[config.mk]
export PLATFORM = ihp-sg13g2
export DESIGN_NAME = c_tile_drain_scheduler
export DESIGN_NICKNAME = d
export VERILOG_FILES = /design/src/rtl/c_sched_pkg.sv /design/src/rtl/c_sched_order_q.sv /design/src/rtl/c_tile_drain_scheduler.sv
export SDC_FILE = /design/constraint.sdc
export NUM_CORES = 1
export LEC_CHECK = 0
export BUFFER_PORTS_ARGS = -buffer_cell sg13g2_buf_1
export CORE_MARGIN = 25
export CORE_UTILIZATION = 42
export DETAILED_ROUTE_END_ITERATION = 8
export PLACE_DENSITY_LB_ADDON = 0.15
export REMOVE_ABC_BUFFERS = 1
export SLEW_MARGIN = 0
export SYNTH_ARGS = -nofsm -noshare
export SYNTH_HDL_FRONTEND = slang
export SYNTH_SLANG_ARGS = --single-unit
[constraint.sdc]
create_clock -name clk -period 1.6 [get_ports clk]
set_input_delay 0.08 -clock clk [delete_from_list [all_inputs] [get_ports clk]]
set_output_delay 0.08 -clock clk [all_outputs]
set_load 0.1 [all_outputs]
[src/rtl/c_sched_pkg.sv]
// Shared types and constants for the C-tile drain scheduler.
// The watchdog feature of the scheduler is enabled with C_SCHED_WATCHDOG_EN.
package c_sched_pkg;

  localparam int NSETS   = 2;
  localparam int SHAPE_W = 16;

  typedef enum logic [1:0] {
    BS_FREE,
    BS_WRITING,
    BS_FULL,
    BS_DRAINING
  } bs_state_t;

  typedef enum logic [1:0] {
    D_IDLE,
    D_START,
    D_WAIT
  } drn_st_t;

  typedef struct packed {
    logic [SHAPE_W-1:0] rows;
    logic [SHAPE_W-1:0] cols;
  } tile_shape_t;

endpackage

[src/rtl/c_sched_order_q.sv]
// Two-entry, one-bit FIFO holding bankset selects in commit order.
// Push and pop in the same cycle are both applied.
module c_sched_order_q
  import c_sched_pkg::*;
(
  input  logic clk,
  input  logic rst_n,
  input  logic push,
  input  logic push_sel,
  input  logic pop,
  output logic head_sel,
  output logic empty,
  output logic full
);

  logic [NSETS-1:0] slot_q;
  logic [NSETS-1:0] slot_d;
  logic [1:0]       cnt_q;
  logic [1:0]       cnt_d;
  logic             do_pop;
  logic             do_push;

  assign empty    = (cnt_q == 2'd0);
  assign full     = (cnt_q == 2'd2);
  assign head_sel = slot_q[0];
  assign do_pop   = pop && !empty;
  assign do_push  = push && (!full || do_pop);

  // Pop shifts the tail into the head first, so a same-cycle push lands behind it.
  always_comb begin
    slot_d = slot_q;
    cnt_d  = cnt_q;
    if (do_pop) begin
      slot_d[0] = slot_q[1];
      cnt_d     = cnt_q - 2'd1;
    end
    if (do_push) begin
      slot_d[cnt_d[0]] = push_sel;
      cnt_d            = cnt_d + 2'd1;
    end
  end

  always_ff @(posedge clk or negedge rst_n) begin
    if (!rst_n) begin
      slot_q <= '0;
      cnt_q  <= 2'd0;
    end else begin
      slot_q <= slot_d;
      cnt_q  <= cnt_d;
    end
  end

endmodule

[src/rtl/c_tile_drain_scheduler.sv]
// Arbitrates the two C-tile banksets between compute writeback and the drain engine.
// Define C_SCHED_WATCHDOG_EN to add the drain watchdog and err_timeout.
module c_tile_drain_scheduler
  import c_sched_pkg::*;
#(
  parameter int DIM_W       = 16,
  parameter int T           = 16,
  parameter int MAX_COLS    = 512,
  parameter int TIMEOUT_CYC = 4096
) (
  input  logic             clk,
  input  logic             rst_n,
  input  logic             alloc_req,
  output logic             alloc_gnt,
  output logic             alloc_sel,
  input  logic             commit,
  input  logic             commit_sel,
  input  logic [DIM_W-1:0] commit_rows,
  input  logic [DIM_W-1:0] commit_cols,
  output logic             drn_start,
  output logic             drn_bankset_sel,
  output logic [DIM_W-1:0] drn_tile_rows,
  output logic [DIM_W-1:0] drn_tile_cols,
  input  logic             drn_done,
  output logic [1:0]       free_cnt,
  output logic             err_commit,
  output logic             err_shape,
  output logic             err_timeout
);

  localparam logic [DIM_W:0] ROWS_MAX = (DIM_W+1)'(T);
  localparam logic [DIM_W:0] COLS_MAX = (DIM_W+1)'(MAX_COLS);

  bs_state_t        bs_q   [NSETS];
  bs_state_t        bs_d   [NSETS];
  logic [DIM_W-1:0] rows_q [NSETS];
  logic [DIM_W-1:0] rows_d [NSETS];
  logic [DIM_W-1:0] cols_q [NSETS];
  logic [DIM_W-1:0] cols_d [NSETS];
  drn_st_t          drn_st_q;
  drn_st_t          drn_st_d;
  logic             last_gnt_q;
  logic             last_gnt_d;
  logic             alloc_gnt_d;
  logic             alloc_sel_d;
  logic             drn_sel_d;
  logic [DIM_W-1:0] drn_rows_d;
  logic [DIM_W-1:0] drn_cols_d;
  logic [1:0]       free_cnt_d;
  logic             err_commit_d;
  logic             err_shape_d;
  logic             pick;
  logic             shape_ok;
  logic             wd_fire;
  logic             q_push;
  logic             q_pop;
  logic             q_head;
  logic             q_empty;
  logic             q_full;

  c_sched_order_q u_order_q (
    .clk      (clk),
    .rst_n    (rst_n),
    .push     (q_push),
    .push_sel (commit_sel),
    .pop      (q_pop),
    .head_sel (q_head),
    .empty    (q_empty),
    .full     (q_full)
  );

  assign shape_ok = (commit_rows != '0) && (commit_cols != '0) &&
                    ({1'b0, commit_rows} <= ROWS_MAX) &&
                    ({1'b0, commit_cols} <= COLS_MAX);

  assign drn_start = (drn_st_q == D_START);

`ifdef C_SCHED_WATCHDOG_EN
  localparam int             WD_W    = $clog2(TIMEOUT_CYC + 1);
  localparam logic [WD_W-1:0] WD_LAST = WD_W'(TIMEOUT_CYC - 1);

  logic [WD_W-1:0] wd_cnt;
  logic            err_timeout_q;

  // Fires on the cycle whose increment would bring the count to TIMEOUT_CYC.
  assign wd_fire     = (drn_st_q == D_WAIT) && !drn_done && (wd_cnt == WD_LAST);
  assign err_timeout = err_timeout_q;

  always_ff @(posedge clk or negedge rst_n) begin
    if (!rst_n) begin
      wd_cnt        <= '0;
      err_timeout_q <= 1'b0;
    end else begin
      if (drn_st_d == D_START)
        wd_cnt <= '0;
      else if (drn_st_q == D_WAIT)
        wd_cnt <= wd_cnt + WD_W'(1);
      if (wd_fire)
        err_timeout_q <= 1'b1;
    end
  end
`else
  assign wd_fire     = 1'b0;
  assign err_timeout = 1'b0;
`endif

  // Allocation, commit and drain each touch a bankset in a distinct source state,
  // so simultaneous events never collide on the same bankset.
  always_comb begin
    bs_d         = bs_q;
    rows_d       = rows_q;
    cols_d       = cols_q;
    drn_st_d     = drn_st_q;
    last_gnt_d   = last_gnt_q;
    alloc_gnt_d  = 1'b0;
    alloc_sel_d  = alloc_sel;
    drn_sel_d    = drn_bankset_sel;
    drn_rows_d   = drn_tile_rows;
    drn_cols_d   = drn_tile_cols;
    err_commit_d = err_commit;
    err_shape_d  = err_shape;
    q_push       = 1'b0;
    q_pop        = 1'b0;
    pick         = 1'b0;
    free_cnt_d   = 2'd0;

    if (alloc_req && !alloc_gnt && (bs_q[0] == BS_FREE || bs_q[1] == BS_FREE)) begin
      if (bs_q[0] == BS_FREE && bs_q[1] == BS_FREE)
        pick = ~last_gnt_q;
      else
        pick = (bs_q[1] == BS_FREE);
      alloc_gnt_d = 1'b1;
      alloc_sel_d = pick;
      last_gnt_d  = pick;
      bs_d[pick]  = BS_WRITING;
    end

    if (commit) begin
      if (bs_q[commit_sel] == BS_WRITING) begin
        rows_d[commit_sel] = commit_rows;
        cols_d[commit_sel] = commit_cols;
        if (shape_ok) begin
          bs_d[commit_sel] = BS_FULL;
          q_push           = !q_full;
        end else begin
          bs_d[commit_sel] = BS_FREE;
          err_shape_d      = 1'b1;
        end
      end else begin
        err_commit_d = 1'b1;
      end
    end

    case (drn_st_q)
      D_IDLE: begin
        if (!q_empty) begin
          q_pop        = 1'b1;
          bs_d[q_head] = BS_DRAINING;
          drn_sel_d    = q_head;
          drn_rows_d   = rows_q[q_head];
          drn_cols_d   = cols_q[q_head];
          drn_st_d     = D_START;
        end
      end
      D_START: drn_st_d = D_WAIT;
      D_WAIT: begin
        if (drn_done || wd_fire) begin
          bs_d[drn_bankset_sel] = BS_FREE;
          drn_st_d              = D_IDLE;
        end
      end
      default: drn_st_d = D_IDLE;
    endcase

    for (int i = 0; i < NSETS; i++) begin
      if (bs_d[i] == BS_FREE)
        free_cnt_d = free_cnt_d + 2'd1;
    end
  end

  // last_gnt resets to 1 so the first grant with both banksets free picks 0.
  always_ff @(posedge clk or negedge rst_n) begin
    if (!rst_n) begin
      for (int i = 0; i < NSETS; i++) begin
        bs_q[i]   <= BS_FREE;
        rows_q[i] <= '0;
        cols_q[i] <= '0;
      end
      drn_st_q        <= D_IDLE;
      last_gnt_q      <= 1'b1;
      alloc_gnt       <= 1'b0;
      alloc_sel       <= 1'b0;
      drn_bankset_sel <= 1'b0;
      drn_tile_rows   <= '0;
      drn_tile_cols   <= '0;
      free_cnt        <= 2'd2;
      err_commit      <= 1'b0;
      err_shape       <= 1'b0;
    end else begin
      bs_q            <= bs_d;
      rows_q          <= rows_d;
      cols_q          <= cols_d;
      drn_st_q        <= drn_st_d;
      last_gnt_q      <= last_gnt_d;
      alloc_gnt       <= alloc_gnt_d;
      alloc_sel       <= alloc_sel_d;
      drn_bankset_sel <= drn_sel_d;
      drn_tile_rows   <= drn_rows_d;
      drn_tile_cols   <= drn_cols_d;
      free_cnt        <= free_cnt_d;
      err_commit      <= err_commit_d;
      err_shape       <= err_shape_d;
    end
  end

endmodule

[ihp-sg13g2_excerpts/config.mk]
# From ihp-sg13g2/config.mk (excerpt)
# The design's config.mk overrides what is set with ?=.
export DONT_USE_CELLS += \
sg13g2_lgcp_1 \
sg13g2_sighold \
sg13g2_slgcp_1 \
sg13g2_dfrbp_2
export IO_PLACER_V ?= Metal2
export IO_PLACER_H ?= Metal3
export MIN_ROUTING_LAYER    ?= Metal2
export MAX_ROUTING_LAYER    ?= Metal5
[ihp-sg13g2_excerpts/tech.lef]
# From ihp-sg13g2/lef/sg13g2_tech.lef (excerpt)
LAYER Metal2
  TYPE ROUTING ;
  DIRECTION VERTICAL ;
  PITCH 0.48 ;
  WIDTH 0.20 ;
END Metal2
LAYER Metal3
  TYPE ROUTING ;
  DIRECTION HORIZONTAL ;
  PITCH 0.42 ;
  WIDTH 0.20 ;
END Metal3
LAYER Metal4
  TYPE ROUTING ;
  DIRECTION VERTICAL ;
  PITCH 0.48 ;
  WIDTH 0.20 ;
END Metal4
LAYER Metal5
  TYPE ROUTING ;
  DIRECTION HORIZONTAL ;
  PITCH 0.42 ;
  WIDTH 0.20 ;
END Metal5
# From ihp-sg13g2/lef/sg13g2_stdcell.lef (excerpt)
SITE CoreSite
  CLASS CORE ;
  SIZE 0.48 BY 3.78 ;
END CoreSite
[ihp-sg13g2_excerpts/setRC.tcl]
# From ihp-sg13g2/setRC.tcl (excerpt)
# kohm/um and pF/um, for estimates until the routed wires are extracted.
set_layer_rc -layer Metal2 -resistance 2.53519E-03 -capacitance 1.69121E-04
set_layer_rc -layer Metal3 -resistance 1.54329E-03 -capacitance 1.82832E-04
set_layer_rc -layer Metal4 -resistance 6.31424E-04 -capacitance 1.66454E-04
set_layer_rc -layer Metal5 -resistance 6.84051E-04 -capacitance 8.57431E-05
set_wire_rc -signal -resistance 2.07259E-03 -capacitance 1.73072E-04
set_wire_rc -clock -resistance 2.48603E-03 -capacitance 1.44812E-04
[ihp-sg13g2_excerpts/cells.lib]
/* Excerpt of the cell library that the flow read, with its values unchanged. It holds, for a
   selection of cell families, the type with the most instances after synthesis (run 1). It also
   covers part of the worst setup path after layout (run 1). Some of that path's arcs have their
   delay table, in full. Where several tables fit an arc's edges, the slowest sets its delay; tables
   that set no delay on this path are left out. Other cells, attributes and tables are omitted. */
/* ihp-sg13g2/lib/sg13g2_stdcell_typ_1p20V_25C.lib */
library (sg13g2_stdcell_typ_1p20V_25C) {
  delay_model : table_lookup;
  capacitive_load_unit (1,pf);
  leakage_power_unit : "1pW";
  time_unit : "1ns";
  voltage_unit : "1V";
  input_threshold_pct_fall : 50;
  input_threshold_pct_rise : 50;
  nom_temperature : 25;
  nom_voltage : 1.2;
  output_threshold_pct_fall : 50;
  output_threshold_pct_rise : 50;
  slew_lower_threshold_pct_fall : 20;
  slew_lower_threshold_pct_rise : 20;
  slew_upper_threshold_pct_fall : 80;
  slew_upper_threshold_pct_rise : 80;
  operating_conditions (sg13g2_stdcell_typ_1p20V_25C) {
    process : 1;
    temperature : 25;
    voltage : 1.2;
  }
  lu_table_template (TIMING_DELAY_7x7ds1) {
    variable_1 : input_net_transition;
    variable_2 : total_output_net_capacitance;
  }
  cell (sg13g2_a21oi_1) {
    area : 9.072;
    cell_leakage_power : 114.477;
    pin (Y) {
      direction : "output";
      function : "!((A1*A2)+B1)";
      max_capacitance : 0.3;
    }
    pin (A1) {
      direction : "input";
      capacitance : 0.00301392;
    }
    pin (A2) {
      direction : "input";
      capacitance : 0.00304949;
    }
    pin (B1) {
      direction : "input";
      capacitance : 0.00287829;
    }
  }
  cell (sg13g2_dfrbpq_1) {
    area : 48.9888;
    cell_leakage_power : 510.516;
    pin (Q) {
      direction : "output";
      function : "IQ";
      max_capacitance : 0.3;
    }
    pin (CLK) {
      direction : "input";
      capacitance : 0.00276968;
    }
    pin (D) {
      direction : "input";
      capacitance : 0.00141962;
    }
    pin (RESET_B) {
      direction : "input";
      capacitance : 0.00508666;
    }
    ff (IQ,IQN) {
      clear : "RESET_B'";
      clocked_on : "CLK";
      next_state : "D";
    }
  }
  cell (sg13g2_mux2_1) {
    area : 18.144;
    cell_leakage_power : 246.339;
    pin (X) {
      direction : "output";
      function : "(!S*A0)+(S*A1)";
      max_capacitance : 0.3;
      timing () {
        related_pin : "S";
        timing_sense : negative_unate;
        timing_type : combinational;
        when : "(A0 * !A1)";
        cell_fall (TIMING_DELAY_7x7ds1) {
          index_1 ("0.0186, 0.0966, 0.174, 0.3294, 0.6408, 1.263, 2.5074");
          index_2 ("0.001, 0.0234, 0.039, 0.0648, 0.108, 0.18, 0.3");
          values ( \
            "0.138607, 0.204684, 0.240811, 0.299048, 0.395457, 0.555442, 0.821987", \
            "0.171992, 0.237997, 0.274246, 0.332492, 0.428918, 0.58914, 0.855724", \
            "0.193266, 0.259153, 0.295551, 0.353757, 0.450214, 0.610351, 0.876965", \
            "0.223782, 0.289763, 0.326061, 0.384371, 0.480781, 0.640974, 0.90745", \
            "0.268417, 0.334422, 0.370815, 0.429111, 0.525507, 0.685743, 0.952196", \
            "0.330238, 0.396961, 0.433315, 0.491585, 0.588106, 0.748273, 1.01484", \
            "0.412935, 0.481315, 0.517845, 0.576458, 0.672935, 0.833431, 1.0999" \
          );
        }
      }
    }
    pin (A0) {
      direction : "input";
      capacitance : 0.00278055;
    }
    pin (A1) {
      direction : "input";
      capacitance : 0.00288461;
    }
    pin (S) {
      direction : "input";
      capacitance : 0.00505031;
    }
  }
  cell (sg13g2_nor2_1) {
    area : 7.2576;
    pin (Y) {
      direction : "output";
      function : "!(A+B)";
      max_capacitance : 0.3;
      timing () {
        related_pin : "A";
        timing_sense : negative_unate;
        timing_type : combinational;
        cell_rise (TIMING_DELAY_7x7ds1) {
          index_1 ("0.0186, 0.0966, 0.174, 0.3294, 0.6408, 1.263, 2.5074");
          index_2 ("0.001, 0.0234, 0.039, 0.0648, 0.108, 0.18, 0.3");
          values ( \
            "0.0419479, 0.172917, 0.262696, 0.410879, 0.65908, 1.07259, 1.76256", \
            "0.0656106, 0.20404, 0.294121, 0.442904, 0.691418, 1.10509, 1.79543", \
            "0.078468, 0.231196, 0.322426, 0.471306, 0.720053, 1.13415, 1.82326", \
            "0.0942048, 0.278964, 0.376611, 0.528871, 0.778382, 1.19248, 1.88214", \
            "0.113173, 0.354733, 0.468592, 0.635964, 0.89528, 1.31255, 2.0027", \
            "0.138483, 0.462657, 0.607311, 0.806095, 1.09842, 1.54006, 2.23976", \
            "0.171975, 0.607649, 0.801928, 1.06065, 1.41535, 1.92632, 2.68189" \
          );
        }
      }
    }
    pin (A) {
      direction : "input";
      capacitance : 0.00304068;
    }
    pin (B) {
      direction : "input";
      capacitance : 0.00291906;
    }
  }
}
# Word level (Yosys, flattened, before mapping)

Cells that the tools add are included.

Register bits after elaboration: 114
Output and inout port bits: 41
Logic and storage cells: 138

Muxes and demuxes: 48
Reduce and logical (&&, ||, !) cells: 31
Bitwise operators: 19
Add/sub/neg operators: 3
$lt $le $gt $ge: 12
Equal/unequal tests: 6

Operators by type and width:

| cell                                                  | count |
|---|---|
| two-way mux 16 bit                                    | 7 |
| bitwise mux 32 bit                                    | 2 |
| nonzero test 16 bit                                   | 2 |
| two-way mux 2 bit                                     | 12 |
| two-way mux 4 bit                                     | 6 |
| demux 16 bit (select 1 bit)                           | 1 |
| <= comparator 16 x 10 -> 1 bit, second input constant | 1 |
| <= comparator 16 x 5 -> 1 bit, second input constant  | 1 |
| logical AND 1 bit                                     | 13 |
| zero test 2 bit                                       | 6 |
| two-way mux 1 bit                                     | 12 |
| bitwise AND 4 bit                                     | 2 |
| demux 2 bit (select 1 bit)                            | 4 |
| >= comparator 2 bit, second input constant            | 4 |
| < comparator 2 x 1 -> 1 bit, second input constant    | 4 |
| inverter 1 -> 2 bit                                   | 4 |
| inverter 4 bit                                        | 2 |
| case mux 4 bit (2 select lines)                       | 1 |
| AND reduction 2 bit                                   | 4 |
| case mux 2 bit (3 select lines)                       | 1 |
| adder 2 x 1 -> 2 bit, second input constant           | 2 |
| bitwise AND 2 bit                                     | 2 |
| == test 2 x 1 -> 1 bit, second input constant         | 2 |
| == test 2 bit, second input constant                  | 2 |
| 13 further kinds                                      | 22 |

# Longest topological paths before layout

Gate-level depths: netlist (run 1).

Word-level depth: 23
Mapped depth: 7
Gate-level depth less buffers: 6

# Hierarchy

From an unflattened synthesis (run 1), not the netlist that was laid out.

Cell total of the unflattened synthesis: 428
Area total of the unflattened synthesis: 9004.9 µm²

By module, submodules not included:

| module                 | instances | area an instance (µm²) | cells an instance |
|---|---|---|---|
| c_tile_drain_scheduler | 1         | 8562.2                 | 400 |
| c_sched_order_q        | 1         | 442.7                  | 28 |

# Worst setup path before layout (run 1)

OpenSTA, ideal clock, no wires.

Path kind: register to register
From: register alloc_gnt
To: register free_cnt[0]
Arrival time: 1.110 ns
Setup time: 0.128 ns
Clock period less this slack: 1.239 ns
Buffers on the path: 0
Required time: 1.472 ns
Setup slack: 0.361 ns
Stages on the path, launching flop included: 7
Cell sequence: dfrbpq_1 nand2b_1 a21o_1 nor2_1 o21ai_1 nand4_1 xor2_1

Word-level cells in the longest chain between the ends: 15

RTL lines:

| item                                                                  | line                                                         | source |
|---|---|---|
| start: declaration                                                    | c_tile_drain_scheduler.sv:14                                 | `output logic alloc_gnt,` |
| start signal: assignment                                              | c_tile_drain_scheduler.sv:205                                | `alloc_gnt <= alloc_gnt_d;` |
| zero test 1 bit (*)                                                   | c_tile_drain_scheduler.sv:127                                | `if (alloc_req && !alloc_gnt && (bs_q[0] == BS_FREE \|\| bs_q[1] == BS_FREE)) begin` |
| logical AND 1 bit (*) (2 in a row)                                    | c_tile_drain_scheduler.sv:127                                |  |
| two-way mux 4 bit (*)                                                 | c_tile_drain_scheduler.sv:127                                |  |
| bitwise AND 4 bit (no source line) (tied with other cells)            | -                                                            |  |
| two-way mux 4 bit                                                     | c_tile_drain_scheduler.sv:142                                | `if (shape_ok) begin` |
| two-way mux 4 bit                                                     | c_tile_drain_scheduler.sv:139                                | `if (bs_q[commit_sel] == BS_WRITING) begin` |
| two-way mux 4 bit (*)                                                 | c_tile_drain_scheduler.sv:138                                | `if (commit) begin` |
| bitwise AND 4 bit (no source line) / OR 4 bit (equally long branches) | -                                                            |  |
| two-way mux 4 bit (on tied branches)                                  | c_tile_drain_scheduler.sv:167, c_tile_drain_scheduler.sv:156 |  |
| case mux 4 bit (2 select lines) (*)                                   | c_tile_drain_scheduler.sv:154                                | `case (drn_st_q)` |
| zero test 2 bit                                                       | c_tile_drain_scheduler.sv:176                                | `if (bs_d[i] == BS_FREE)` |
| two-way mux 1 bit                                                     | c_tile_drain_scheduler.sv:176                                |  |
| adder 2 x 1 -> 2 bit                                                  | c_tile_drain_scheduler.sv:177                                | `free_cnt_d = free_cnt_d + 2'd1;` |
| two-way mux 2 bit (*)                                                 | c_tile_drain_scheduler.sv:176                                |  |
| net free_cnt_d[0]                                                     | c_tile_drain_scheduler.sv:49                                 | `logic [1:0] free_cnt_d;` |
| end signal: assignment                                                | c_tile_drain_scheduler.sv:210                                | `free_cnt <= free_cnt_d;` |
| end: declaration                                                      | c_tile_drain_scheduler.sv:25                                 | `output logic [1:0] free_cnt,` |

Mark *: on every way through the listed nets, which the timed path passes. The rest lies on a longest branch.
A chain may end at the register's enable or synchronous reset.

# Worst setup path in the final report (run 1)

From: input commit_rows[12]
To: register u_order_q.slot_q[1]

Word-level cells in the longest chain between the ends: 8

RTL lines:

| item                                                                                  | line                          | source |
|---|---|---|
| start: declaration                                                                    | c_tile_drain_scheduler.sv:18  | `input logic [DIM_W-1:0] commit_rows,` |
| parallel branches: the longest is 2 deep, another holds <= comparator 16 x 5 -> 1 bit | -                             |  |
| logical AND 1 bit (*)                                                                 | c_tile_drain_scheduler.sv:72  | `assign shape_ok = (commit_rows != '0) && (commit_cols != '0) &&` |
| logical AND 1 bit (*)                                                                 | c_tile_drain_scheduler.sv:73  | `({1'b0, commit_rows} <= ROWS_MAX) &&` |
| two-way mux 1 bit (*)                                                                 | c_tile_drain_scheduler.sv:142 |  |
| two-way mux 1 bit (*)                                                                 | c_tile_drain_scheduler.sv:139 |  |
| two-way mux 1 bit (*)                                                                 | c_tile_drain_scheduler.sv:138 |  |
| logical AND 1 bit (*)                                                                 | c_sched_order_q.sv:27         | `assign do_push = push && (!full \|\| do_pop);` |
| end signal: assignment                                                                | c_sched_order_q.sv:48         | `slot_q <= slot_d;` |
| end: declaration                                                                      | c_sched_order_q.sv:16         | `logic [NSETS-1:0] slot_q;` |

Every way passes the cells marked *.

# Cells and area after synthesis (run 1), for the excerpt's cell types

Cells by type:

| library cell     | count | area of all instances (µm²) |
|---|---|---|
| dfrbpq_1         | 114   | 5584.7 |
| mux2_1           | 66    | 1197.5 |
| a21oi_1          | 66    | 598.8 |
| nor2_1           | 44    | 319.3 |
| other types (22) | 129   | 1241.0 |
| all cells        | 419   | 8941.4 |

# Worst setup path after layout (run 1), arc by arc

Extracted parasitics: loads include the wires, and delays are computed at the effective capacitance, not at the whole load.

Path kind: input to register
Input arrival: 0.0800 ns

Arcs:

| library cell  | pins   | edges        | wire delay to the input (ns) | slew at the input (ns) | fanout | output load (pF) | cell delay (ns) |
|---|---|---|---|---|---|---|---|
| dlygate4sd3_1 | A -> X | fall -> fall | 0.0000                       | 0.0001                 | 1      | 0.0108           | 0.3828 |
| buf_1         | A -> X | fall -> fall | 0.0002                       | 0.0599                 | 3      | 0.0150           | 0.1049 |
| nor4_2        | B -> Y | fall -> rise | 0.0001                       | 0.0553                 | 1      | 0.0067           | 0.1528 |
| nand4_1       | D -> Y | rise -> fall | 0.0001                       | 0.1200                 | 1      | 0.0097           | 0.1848 |
| nor4_2        | D -> Y | fall -> rise | 0.0002                       | 0.1439                 | 4      | 0.0180           | 0.2034 |
| nand4_1       | C -> Y | rise -> fall | 0.0002                       | 0.2124                 | 1      | 0.0031           | 0.1474 |
| buf_1         | A -> X | fall -> fall | 0.0000                       | 0.0994                 | 6      | 0.0264           | 0.1495 |
| nor2_1        | A -> Y | fall -> rise | 0.0003                       | 0.0883                 | 1      | 0.0067           | 0.0982 |
| mux2_1        | S -> X | rise -> fall | 0.0001                       | 0.0820                 | 1      | 0.0019           | 0.1685 |

Arrival time: 1.6734 ns
Required time: 1.8418 ns
Setup slack: 0.1684 ns

==> flow_summary.json, run 1 <==
{
  "die_area_um2": 38380,
  "drt_iter0_markers": 169,
  "die_w_um": 195.9,
  "hpwl_mm": 12.92,
  "grt-busiest-layer": "Metal2",
  "wl_metal3_mm": 7.914,
  "drv_fanout": 1,
  "critPathLaunchType": "input port",
  "crit_arrival_ns": 1.67,
  "layout_common_cells": "buf_1 (121), dfrbpq_1 (114), a21oi_1 (66), mux2_1 (66), nor2_1 (44)",
  "fin_ws_ns": 0.1684,
  "dp.cells": 523,
  "cts_resized": 0,
  "die_h_um": 195.9,
  "violations": "fanout limit",
  "clock_latency_ns": 0.36,
  "n_fill_cell": 1084,
  "layout-drive-gt1-share": 0.09968,
  "clock_path_buffers": 3,
  "wl_mm": 17.73,
  "drt-pass1-iter-count": 4,
  "slowest_stage": "dlygate4sd3_1",
  "syn_to_final_growth_pct": 32.79,
  "worst-path-max-fanout": 6,
  "crit_buf_inv": 3,
  "cp.required_ns": 1.84,
  "grt_use_metal4": 0,
  "power.share.clock": 0.312,
  "ios": 79,
  "cts.sinks": 114,
  "cts_root_buf": "buf_8",
  "synthesis.area_um2": 8941,
  "drv_cap": 0,
  "ys_seq_elements": 114,
  "port-buffer-count": 77,
  "ff2ff_setup_slack_ns": 0.25,
  "synth_warnings": 1,
  "htree_levels": 5,
  "antenna_left": 0,
  "stdcell_count": 622,
  "n_antenna_cell": 0,
  "switching_share": 0.2802,
  "syn_area_per_cell_um2": 21.34,
  "grt_max_degree": 17,
  "rsz0062_at_grt": "false",
  "numCtsBuffers": 49,
  "hp-class": "input port to asynchronous set/reset pin",
  "antenna_found_initial": 0,
  "start_util": 0.4280,
  "fin_skew_ns": 0.005235,
  "core_um2": 20890,
  "peakVddDrop_v": 0.01160,
  "nets": 648,
  "status": "complete, but fails checks",
  "gp_congestion": 0.4967,
  "num_vias": 3661,
  "maxSlewHeadroom": 0.8162,
  "internal_power_mw": 9.542,
  "synthDistinctLibCells": 26,
  "use_metal2": 0.1580,
  "yosysSeqAreaShare": 0.6246,
  "wl_per_cell_um": 28.50,
  "seqPwrFrac": 0.454,
  "p_leak_nw": 663.5,
  "clk_pin_slew_ns": 0.02,
  "fin_crit_ns": 1.432,
  "metal4WireLength_um": 143,
  "grt_pass1_wl_mm": 27.84,
  "layout_commonest_cell": "buf_1",
  "path_cells": "dlygate4sd3_1, buf_1, nor4_2, nand4_1, nor4_2, nand4_1, buf_1, nor2_1, mux2_1",
  "synthCells": 419,
  "grt_use_total": 0.06311,
  "worst-setup-path-type": "input port to flop",
  "worstSetupEndpointType": "flop",
  "tightest_slew_ns": 0.4609,
  "max_clock_freq_mhz": 698.5,
  "ys.flop_type": "dfrbpq_1",
  "slew_viol_final": 0,
  "finalSetupViolCount": 0,
  "tap-cell-count": 0,
  "fin_crit_sh": 0.8948,
  "grt_pass1_vias": 4154,
  "p_switching_mw": 3.715,
  "viasPerCell": 5.886,
  "cts_tree": "built",
  "post_cts.repair.setup_buffers": 0,
  "setup_tns_ns": 0,
  "use_metal3": 0.1006,
  "pwr-share-comb": 0.234,
  "drcViolationCount": 0,
  "metal2_length_mm": 9.670,
  "cts_hold_buf": 36,
  "hold_viol": 0,
  "powerDensity_nw_per_um2": 1117,
  "critPathTopFamily": "simple AND/OR/NAND/NOR gates",
  "place_ws_ns": 0.1312,
  "cp_slowest_stage_delay_ns": 0.38,
  "row_count": 38,
  "overflow": 0
}
## sequential cells by signal (all words and copies together), names as in the netlist
| register | flops |
|---|---|
| u_order_q.slot_q | 2 |
| last_gnt_q | 1 |
| free_cnt | 2 |
| drn_tile_cols | 16 |
| bs_q | 4 |
| rows_q | 32 |
| err_commit | 1 |
| alloc_gnt | 1 |
| u_order_q.cnt_q | 2 |
| cols_q | 32 |
| err_shape | 1 |
| alloc_sel | 1 |
| drn_tile_rows | 16 |
| drn_st_q | 2 |
| drn_bankset_sel | 1 |
## final cells by class
cell class                 count  area, um^2  share of cell area
tie                            1       7.258           0.0006112
clock inverter                14       76.20            0.006418
inverter                       5       27.22            0.002292
clock buffer                  49        1504              0.1267
sequential                   114        5585              0.4704
multi-input combinational    275        3144              0.2648
timing repair buffer         164        1530              0.1288
## metrics by stage
step                cell area [um^2]  hold WS, ns  total power [mW]  utilization
floorplan                       8764       0.1770             8.502            -
finish                         11870       0.1315             13.26       0.5684
global route                   11870       0.1507             13.75       0.5684
detailed placement              9705       0.2930             9.130       0.4646
global placement                9705       0.2852             9.086       0.4646
CTS                            11870       0.1427             13.35       0.5684
## per-layer routing
layer | vias up | part of all wire
Metal5 | - | 0
Metal1 | 1947 | -
Metal3 | 22 | 0.45
Metal4 | 0 | 0.0081
Metal2 | 1692 | 0.55
## logic make-up (layout without fill, tap and decap cells)
| family | Yosys count | after routing | share of synthesized area |
|---|---|---|---|
| AO/OA/AOI/OAI | 78 | 78 | 0.08157 |
| XOR/XNOR | 3 | 3 | 0.004870 |
| buffers and inverters | 29 | 232 | 0.02293 |
| flip-flops | 114 | 114 | 0.6246 |
| multiplexers | 68 | 68 | 0.1384 |
| other | 1 | 1 | 0.0008117 |
| AND/OR/NAND/NOR | 126 | 126 | 0.1268 |
## power groups by stage
stage	Combinational [mW]	Sequential, mW	Clock (mW)
finish	3.10	6.02	4.14
detailed placement	3.08	6.05	0
global route	3.31	6.12	4.32
global placement	3.06	6.03	0
CTS	3.15	6.04	4.17
floorplan	1.07	7.44	0
## final timing paths
check,start,endpoint,depth (start not counted)
worst min-delay path,rst_n,drn_tile_cols[14],2
worst min register to register,drn_tile_rows[5],drn_tile_rows[5],2
worst max-delay path,commit_rows[12],u_order_q.slot_q[1],9
min in group clk,drn_tile_rows[5],drn_tile_rows[5],2
worst max register to register,bs_q[2],u_order_q.slot_q[1],7
max in group asynchronous,rst_n,drn_tile_cols[6],4
## cells in the mapped netlist (5+ instances only)
cell / instances / area, um^2
a21o_1: 6 / 76.20
dfrbpq_1: 114 / 5585
and2_1: 33 / 299.4
inv_1: 5 / 27.22
nor3_1: 5 / 45.36
buf_1: 22 / 159.7
nand2_1: 7 / 50.80
nand3_1: 7 / 63.50
nor2b_1: 7 / 63.50
mux2_1: 66 / 1198
a21oi_1: 66 / 598.8
nor2_1: 44 / 319.3
nand4_1: 6 / 65.32
o21ai_1: 6 / 54.43
Power figures use the tool's default switching activity.
==> run 2, diff against run 1 <==
Settings changed: CORE_ASPECT_RATIO set to 1.5, CTS_CLUSTER_SIZE set to 7.
Clock period 1.6 ns to 1.2 ns, I/O delays scaled along.
==> run 2 against run 1 <==
- via count up 5.4%
- the flow still finishes with violations (fanout limit)
- setup slack lost 0.10 ns
- count of clock-buffer cells in the layout is the same
- first-iteration DRC count fell by 16%
- clock skew shrank 0.00065 ns
- clock power is 33% higher
- die area grew 0.78%
==> flow_summary.json, run 2 (same netlist as run 1, synthesis figures left out) <==
{
  "drcViolationCount": 0,
  "drv_cap": 0,
  "grt_pass1_vias": 4266,
  "violations": "fanout limit",
  "powerDensity_nw_per_um2": 1447,
  "clk_pin_slew_ns": 0.02,
  "finalSetupViolCount": 0,
  "cp.required_ns": 1.44,
  "setup_tns_ns": 0,
  "num_vias": 3858,
  "n_fill_cell": 1053,
  "peakVddDrop_v": 0.01320,
  "hold_start": "commit_rows[10]",
  "whs_path_depth": 2,
  "worstSetupEndpointType": "flop",
  "rr_endpoint": "free_cnt[0]",
  "wl_per_cell_um": 28.19,
  "min_to": "rows_q[26]",
  "hp-class": "input port to flop",
  "metal4WireLength_um": 102,
  "cts_root_buf": "buf_8",
  "ios": 79,
  "worst-path-max-fanout": 3,
  "fin_crit_sh": 0.9463,
  "die_area_um2": 38680,
  "drt-pass1-iter-count": 4,
  "die_h_um": 228.7,
  "clock_path_buffers": 3,
  "power_mw": 17.77,
  "cts.sinks": 114,
  "drv_fanout": 1,
  "clock_latency_ns": 0.36,
  "wl_metal3_mm": 8.146,
  "rsz0062_at_grt": "true",
  "numCtsBuffers": 49,
  "gp_congestion": 0.5187,
  "use_metal3": 0.1061,
  "r2r-start": "bs_q[0]",
  "drt_iter0_markers": 142,
  "metal2_length_mm": 10.24,
  "cts_tree": "built",
  "antenna_found_initial": 0,
  "max_clock_freq_mhz": 880.6,
  "viasPerCell": 5.881,
  "worst-setup-path-type": "flop to flop",
  "layout_common_cells": "buf_1 (142), dfrbpq_1 (114), a21oi_1 (66), mux2_1 (66), nor2_1 (41)",
  "regArea_um2": 5585,
  "antenna_left": 0,
  "critPathLaunchType": "flop",
  "die_w_um": 169.1,
  "maxSlewHeadroom": 0.8236,
  "layout_commonest_cell": "buf_1",
  "start_util": 0.4337,
  "tightest_slew_ns": 0.4422,
  "grt_use_total": 0.06767,
  "grt_pass1_wl_mm": 29.24,
  "multi_input_area_um2": 3166,
  "tap-cell-count": 0,
  "top_regs": "cols_q (32), rows_q (32)",
  "overflow": 0,
  "ff2ff_setup_slack_ns": 0.06,
  "core_um2": 20620,
  "wl_mm": 18.49,
  "p_leak_nw": 622.8,
  "layout-drive-gt1-share": 0.1235,
  "status": "complete, but fails checks",
  "row_count": 46,
  "fin_crit_ns": 1.136,
  "syn_to_final_growth_pct": 37.34,
  "fin_skew_ns": 0.004586,
  "use_metal2": 0.1719,
  "hpwl_mm": 13.48,
  "htree_levels": 5,
  "crit_arrival_ns": 1.37,
  "nets": 682,
  "grt-busiest-layer": "Metal2",
  "n_antenna_cell": 0,
  "port-buffer-count": 77,
  "hold_viol": 0,
  "grt_use_metal4": 0,
  "rr_worst_depth": 7,
  "slew_viol_final": 0,
  "grt_max_degree": 17
}
==> run 2: cell count changes in the layout (fill, tap and decap cells not counted), sizes merged <==
| cell | change |
|---|---|
| dlygate4sd3 | -2 |
| buf | +34 |
| dlygate4sd2 | +2 |
==> run 2: per-layer routing <==
layer | vias to the layer above | part of all wire
Metal5 | - | 0
Metal4 | 0 | 0.0055
Metal3 | 32 | 0.44
Metal2 | 1800 | 0.55
Metal1 | 2026 | -
==> run 2: cell type report <==
class                           count  area share
Clock buffer                       49      0.1225
Clock inverter                     14    0.006206
Inverter                            5    0.002216
Multi-Input combinational cell    275      0.2578
Sequential cell                   114      0.4548
Tie cell                            1   0.0005910
Timing Repair Buffer              198      0.1559
==> run 2: worst max path at each step <==
stage                                from             endpoint  slack [ns]  cells past startpoint
after detailed placement  commit_cols[10]  u_order_q.slot_q[1]       -0.16                      8
final                             bs_q[0]          free_cnt[0]        0.06                      7
after floorplan                   bs_q[2]  u_order_q.slot_q[0]       -1.07                      6
after global placement     commit_rows[7]  u_order_q.slot_q[0]       -0.11                      8
after CTS                  commit_cols[4]  u_order_q.slot_q[1]        0.01                      9
after global routing       commit_cols[4]  u_order_q.slot_q[1]       -0.02                      8
==> run 2: timing repair <==
action | in CTS | in global routing
endpoints found under the setup margin | 1 | 9
gates resized for setup | 1 | 10
hold buffers | 35 | 1
hold endpoints to repair | 67 | 1
setup buffers | 0 | 3
pin swaps | 0 | 5
==> run 2: stage by stage <==
step / instances / hold slack, ns / util / setup WS (ns) / instance area, um^2
after global routing: 656 / 0.05746 / 0.5957 / -0.01565 / 12280
after detailed placement: 558 / 0.2781 / 0.4895 / -0.1599 / 10090
after floorplan: 395 / 0.1570 / - / -1.067 / 8764
after CTS: 656 / 0.002062 / 0.5941 / 0.01134 / 12250
after global placement: 558 / 0.2728 / 0.4895 / -0.1104 / 10090
final: 656 / 0.06290 / 0.5957 / 0.06443 / 12280
==> run 2: report_power, final <==
part / internal, mW / switching [mW] / total (mW)
clock network: 3.98 / 1.52 / 5.50
logic: 1.32 / 2.92 / 4.24
registers: 7.49 / 0.539 / 8.03
==> run 2: critical path, stage by stage (launching register included) <==
cell and delay (ns):
dfrbpq_1 0.19, nor2b_2 0.13, buf_2 0.09, and3_1 0.13, and2_1 0.10, nand4_1 0.16
nand3b_1 0.11, xor2_1 0.10
==> run 3, diff against run 2 <==
Settings changed: SETUP_SLACK_MARGIN set to 0.3.
==> run 3 against run 2 <==
- the flow still finishes with violations (fanout limit)
- die area is the same
- maximum frequency grew 0.30%
- via count grew 2.7%
- clock power is essentially flat
- register-to-register slack is essentially flat
- flip-flop and latch count is the same
- non-clock buffer count grew 23
- setup slack gained 0.0034 ns
- critical path type unchanged
- highest routed layer unchanged
==> flow_summary.json, run 3 (same netlist as run 1, synthesis figures left out) <==
{
  "ios": 79,
  "worst-path-max-fanout": 8,
  "fin_crit_sh": 0.9435,
  "gp_congestion": 0.5187,
  "layout-drive-gt1-share": 0.3108,
  "wl_per_cell_um": 29.06,
  "drv_cap": 0,
  "layout_common_cells": "dfrbpq_1 (110), buf_1 (94), mux2_1 (66)",
  "clk_pin_slew_ns": 0.02,
  "syn_to_final_growth_pct": 51.87,
  "cts_tree": "built",
  "wl_mm": 19.73,
  "row_count": 46,
  "overflow": 0,
  "powerDensity_nw_per_um2": 1356,
  "die_h_um": 228.7,
  "antenna_left": 0,
  "crit_arrival_ns": 1.38,
  "antenna_found_initial": 0,
  "num_vias": 3961,
  "top_regs": "cols_q (32), rows_q (32)",
  "drt_iter0_markers": 150,
  "finalSetupViolCount": 0,
  "max_clock_freq_mhz": 883.2,
  "hpwl_mm": 13.48,
  "n_fill_cell": 932,
  "fin_skew_ns": 0.006392,
  "hp-class": "input port to flop",
  "grt_pass1_wl_mm": 30.31,
  "p_leak_nw": 587.1,
  "nets": 705,
  "grt_max_degree": 17,
  "clock_latency_ns": 0.36,
  "clock_path_buffers": 3,
  "start_util": 0.4337,
  "die_w_um": 169.1,
  "drv_fanout": 1,
  "hold_viol": 0,
  "fin_crit_ns": 1.132,
  "die_area_um2": 38680,
  "port-buffer-count": 77,
  "tap-cell-count": 0,
  "multi_input_area_um2": 3400,
  "rsz0062_at_grt": "true",
  "drcViolationCount": 0,
  "maxSlewHeadroom": 0.9013,
  "layout_commonest_cell": "dfrbpq_1",
  "cts.sinks": 114,
  "power_mw": 18.41,
  "grt_pass1_vias": 4360,
  "regArea_um2": 5592,
  "critPathLaunchType": "flop",
  "slew_viol_final": 0,
  "cp.required_ns": 1.44,
  "status": "complete, but fails checks",
  "n_antenna_cell": 0,
  "worst-setup-path-type": "flop to flop",
  "cts_root_buf": "buf_8",
  "numCtsBuffers": 49,
  "viasPerCell": 5.834,
  "worstSetupEndpointType": "flop",
  "grt_use_total": 0.07053,
  "tightest_slew_ns": 0.2475,
  "htree_levels": 5,
  "violations": "fanout limit",
  "peakVddDrop_v": 0.01452,
  "final_util": 0.6587,
  "hold_ws_ns": 0.03873,
  "drt-pass1-iter-count": 4,
  "core_um2": 20620
}
[run 3: worst max-delay path, stage by stage (launching register included)]
cell and delay, ns:
dfrbpq_1 0.17, nor2b_2 0.12, nand3b_1 0.15, buf_4 0.15
nor2b_1 0.08, o21ai_1 0.06, nand4_1 0.16, or2_1 0.13
[run 3: per-layer routing]
metal	track usage	vias to the layer above	routed length, um
Metal1	-	2067	-
Metal2	0.1808	1846	11020
Metal3	0.1080	48	8377
Metal4	0.001751	0	332
Metal5	0	-	0
[run 3: report_power, final]
group,switching (mW),internal [mW]
clock network,1.55,3.98
registers,0.611,7.49
logic,3.05,1.73
[run 3: layout make-up]
cell class                      instances  area share
Timing Repair Buffer                  221      0.2187
Sequential cell                       114      0.4118
Clock buffer                           49      0.1108
Multi-Input combinational cell        275      0.2504
Clock inverter                         14    0.005612
Tie cell                                1   0.0005345
Inverter                                5    0.002138
[run 3: final timing paths]
check	cells after the start	endpoint	startpoint	slack, ns
max in group asynchronous	3	drn_tile_cols[1]	rst_n	0.77
min in group asynchronous	2	drn_tile_rows[9]	rst_n	0.12
hold / removal	3	err_commit	commit_sel	0.04
setup reg to reg	7	free_cnt[1]	bs_q[2]	0.07
setup / recovery	7	free_cnt[1]	bs_q[2]	0.07
hold reg to reg	1	err_shape	err_shape	0.29
[run 3: repair_timing]
action / CTS / global route
setup buffers: 14 / 8
gates resized for setup: 140 / 47
setup endpoints to repair: 146 / 113
hold endpoints to repair: 67 / 1
hold buffers: 35 / 1
pin swaps: 6 / 5
[run 3: stage by stage]
step           cell area [um^2]  setup TNS, ns  worst slack (ns)  cells
3_3_place_gp              10090        -0.4659           -0.1104    558
4_1_cts                   13170              0           0.09944    670
5_1_grt                   13580              0           0.01024    679
6_report                  13580              0           0.06779    679
2_1_floorplan              8764         -69.92            -1.067    395
3_5_place_dp              10090        -0.7774           -0.1599    558
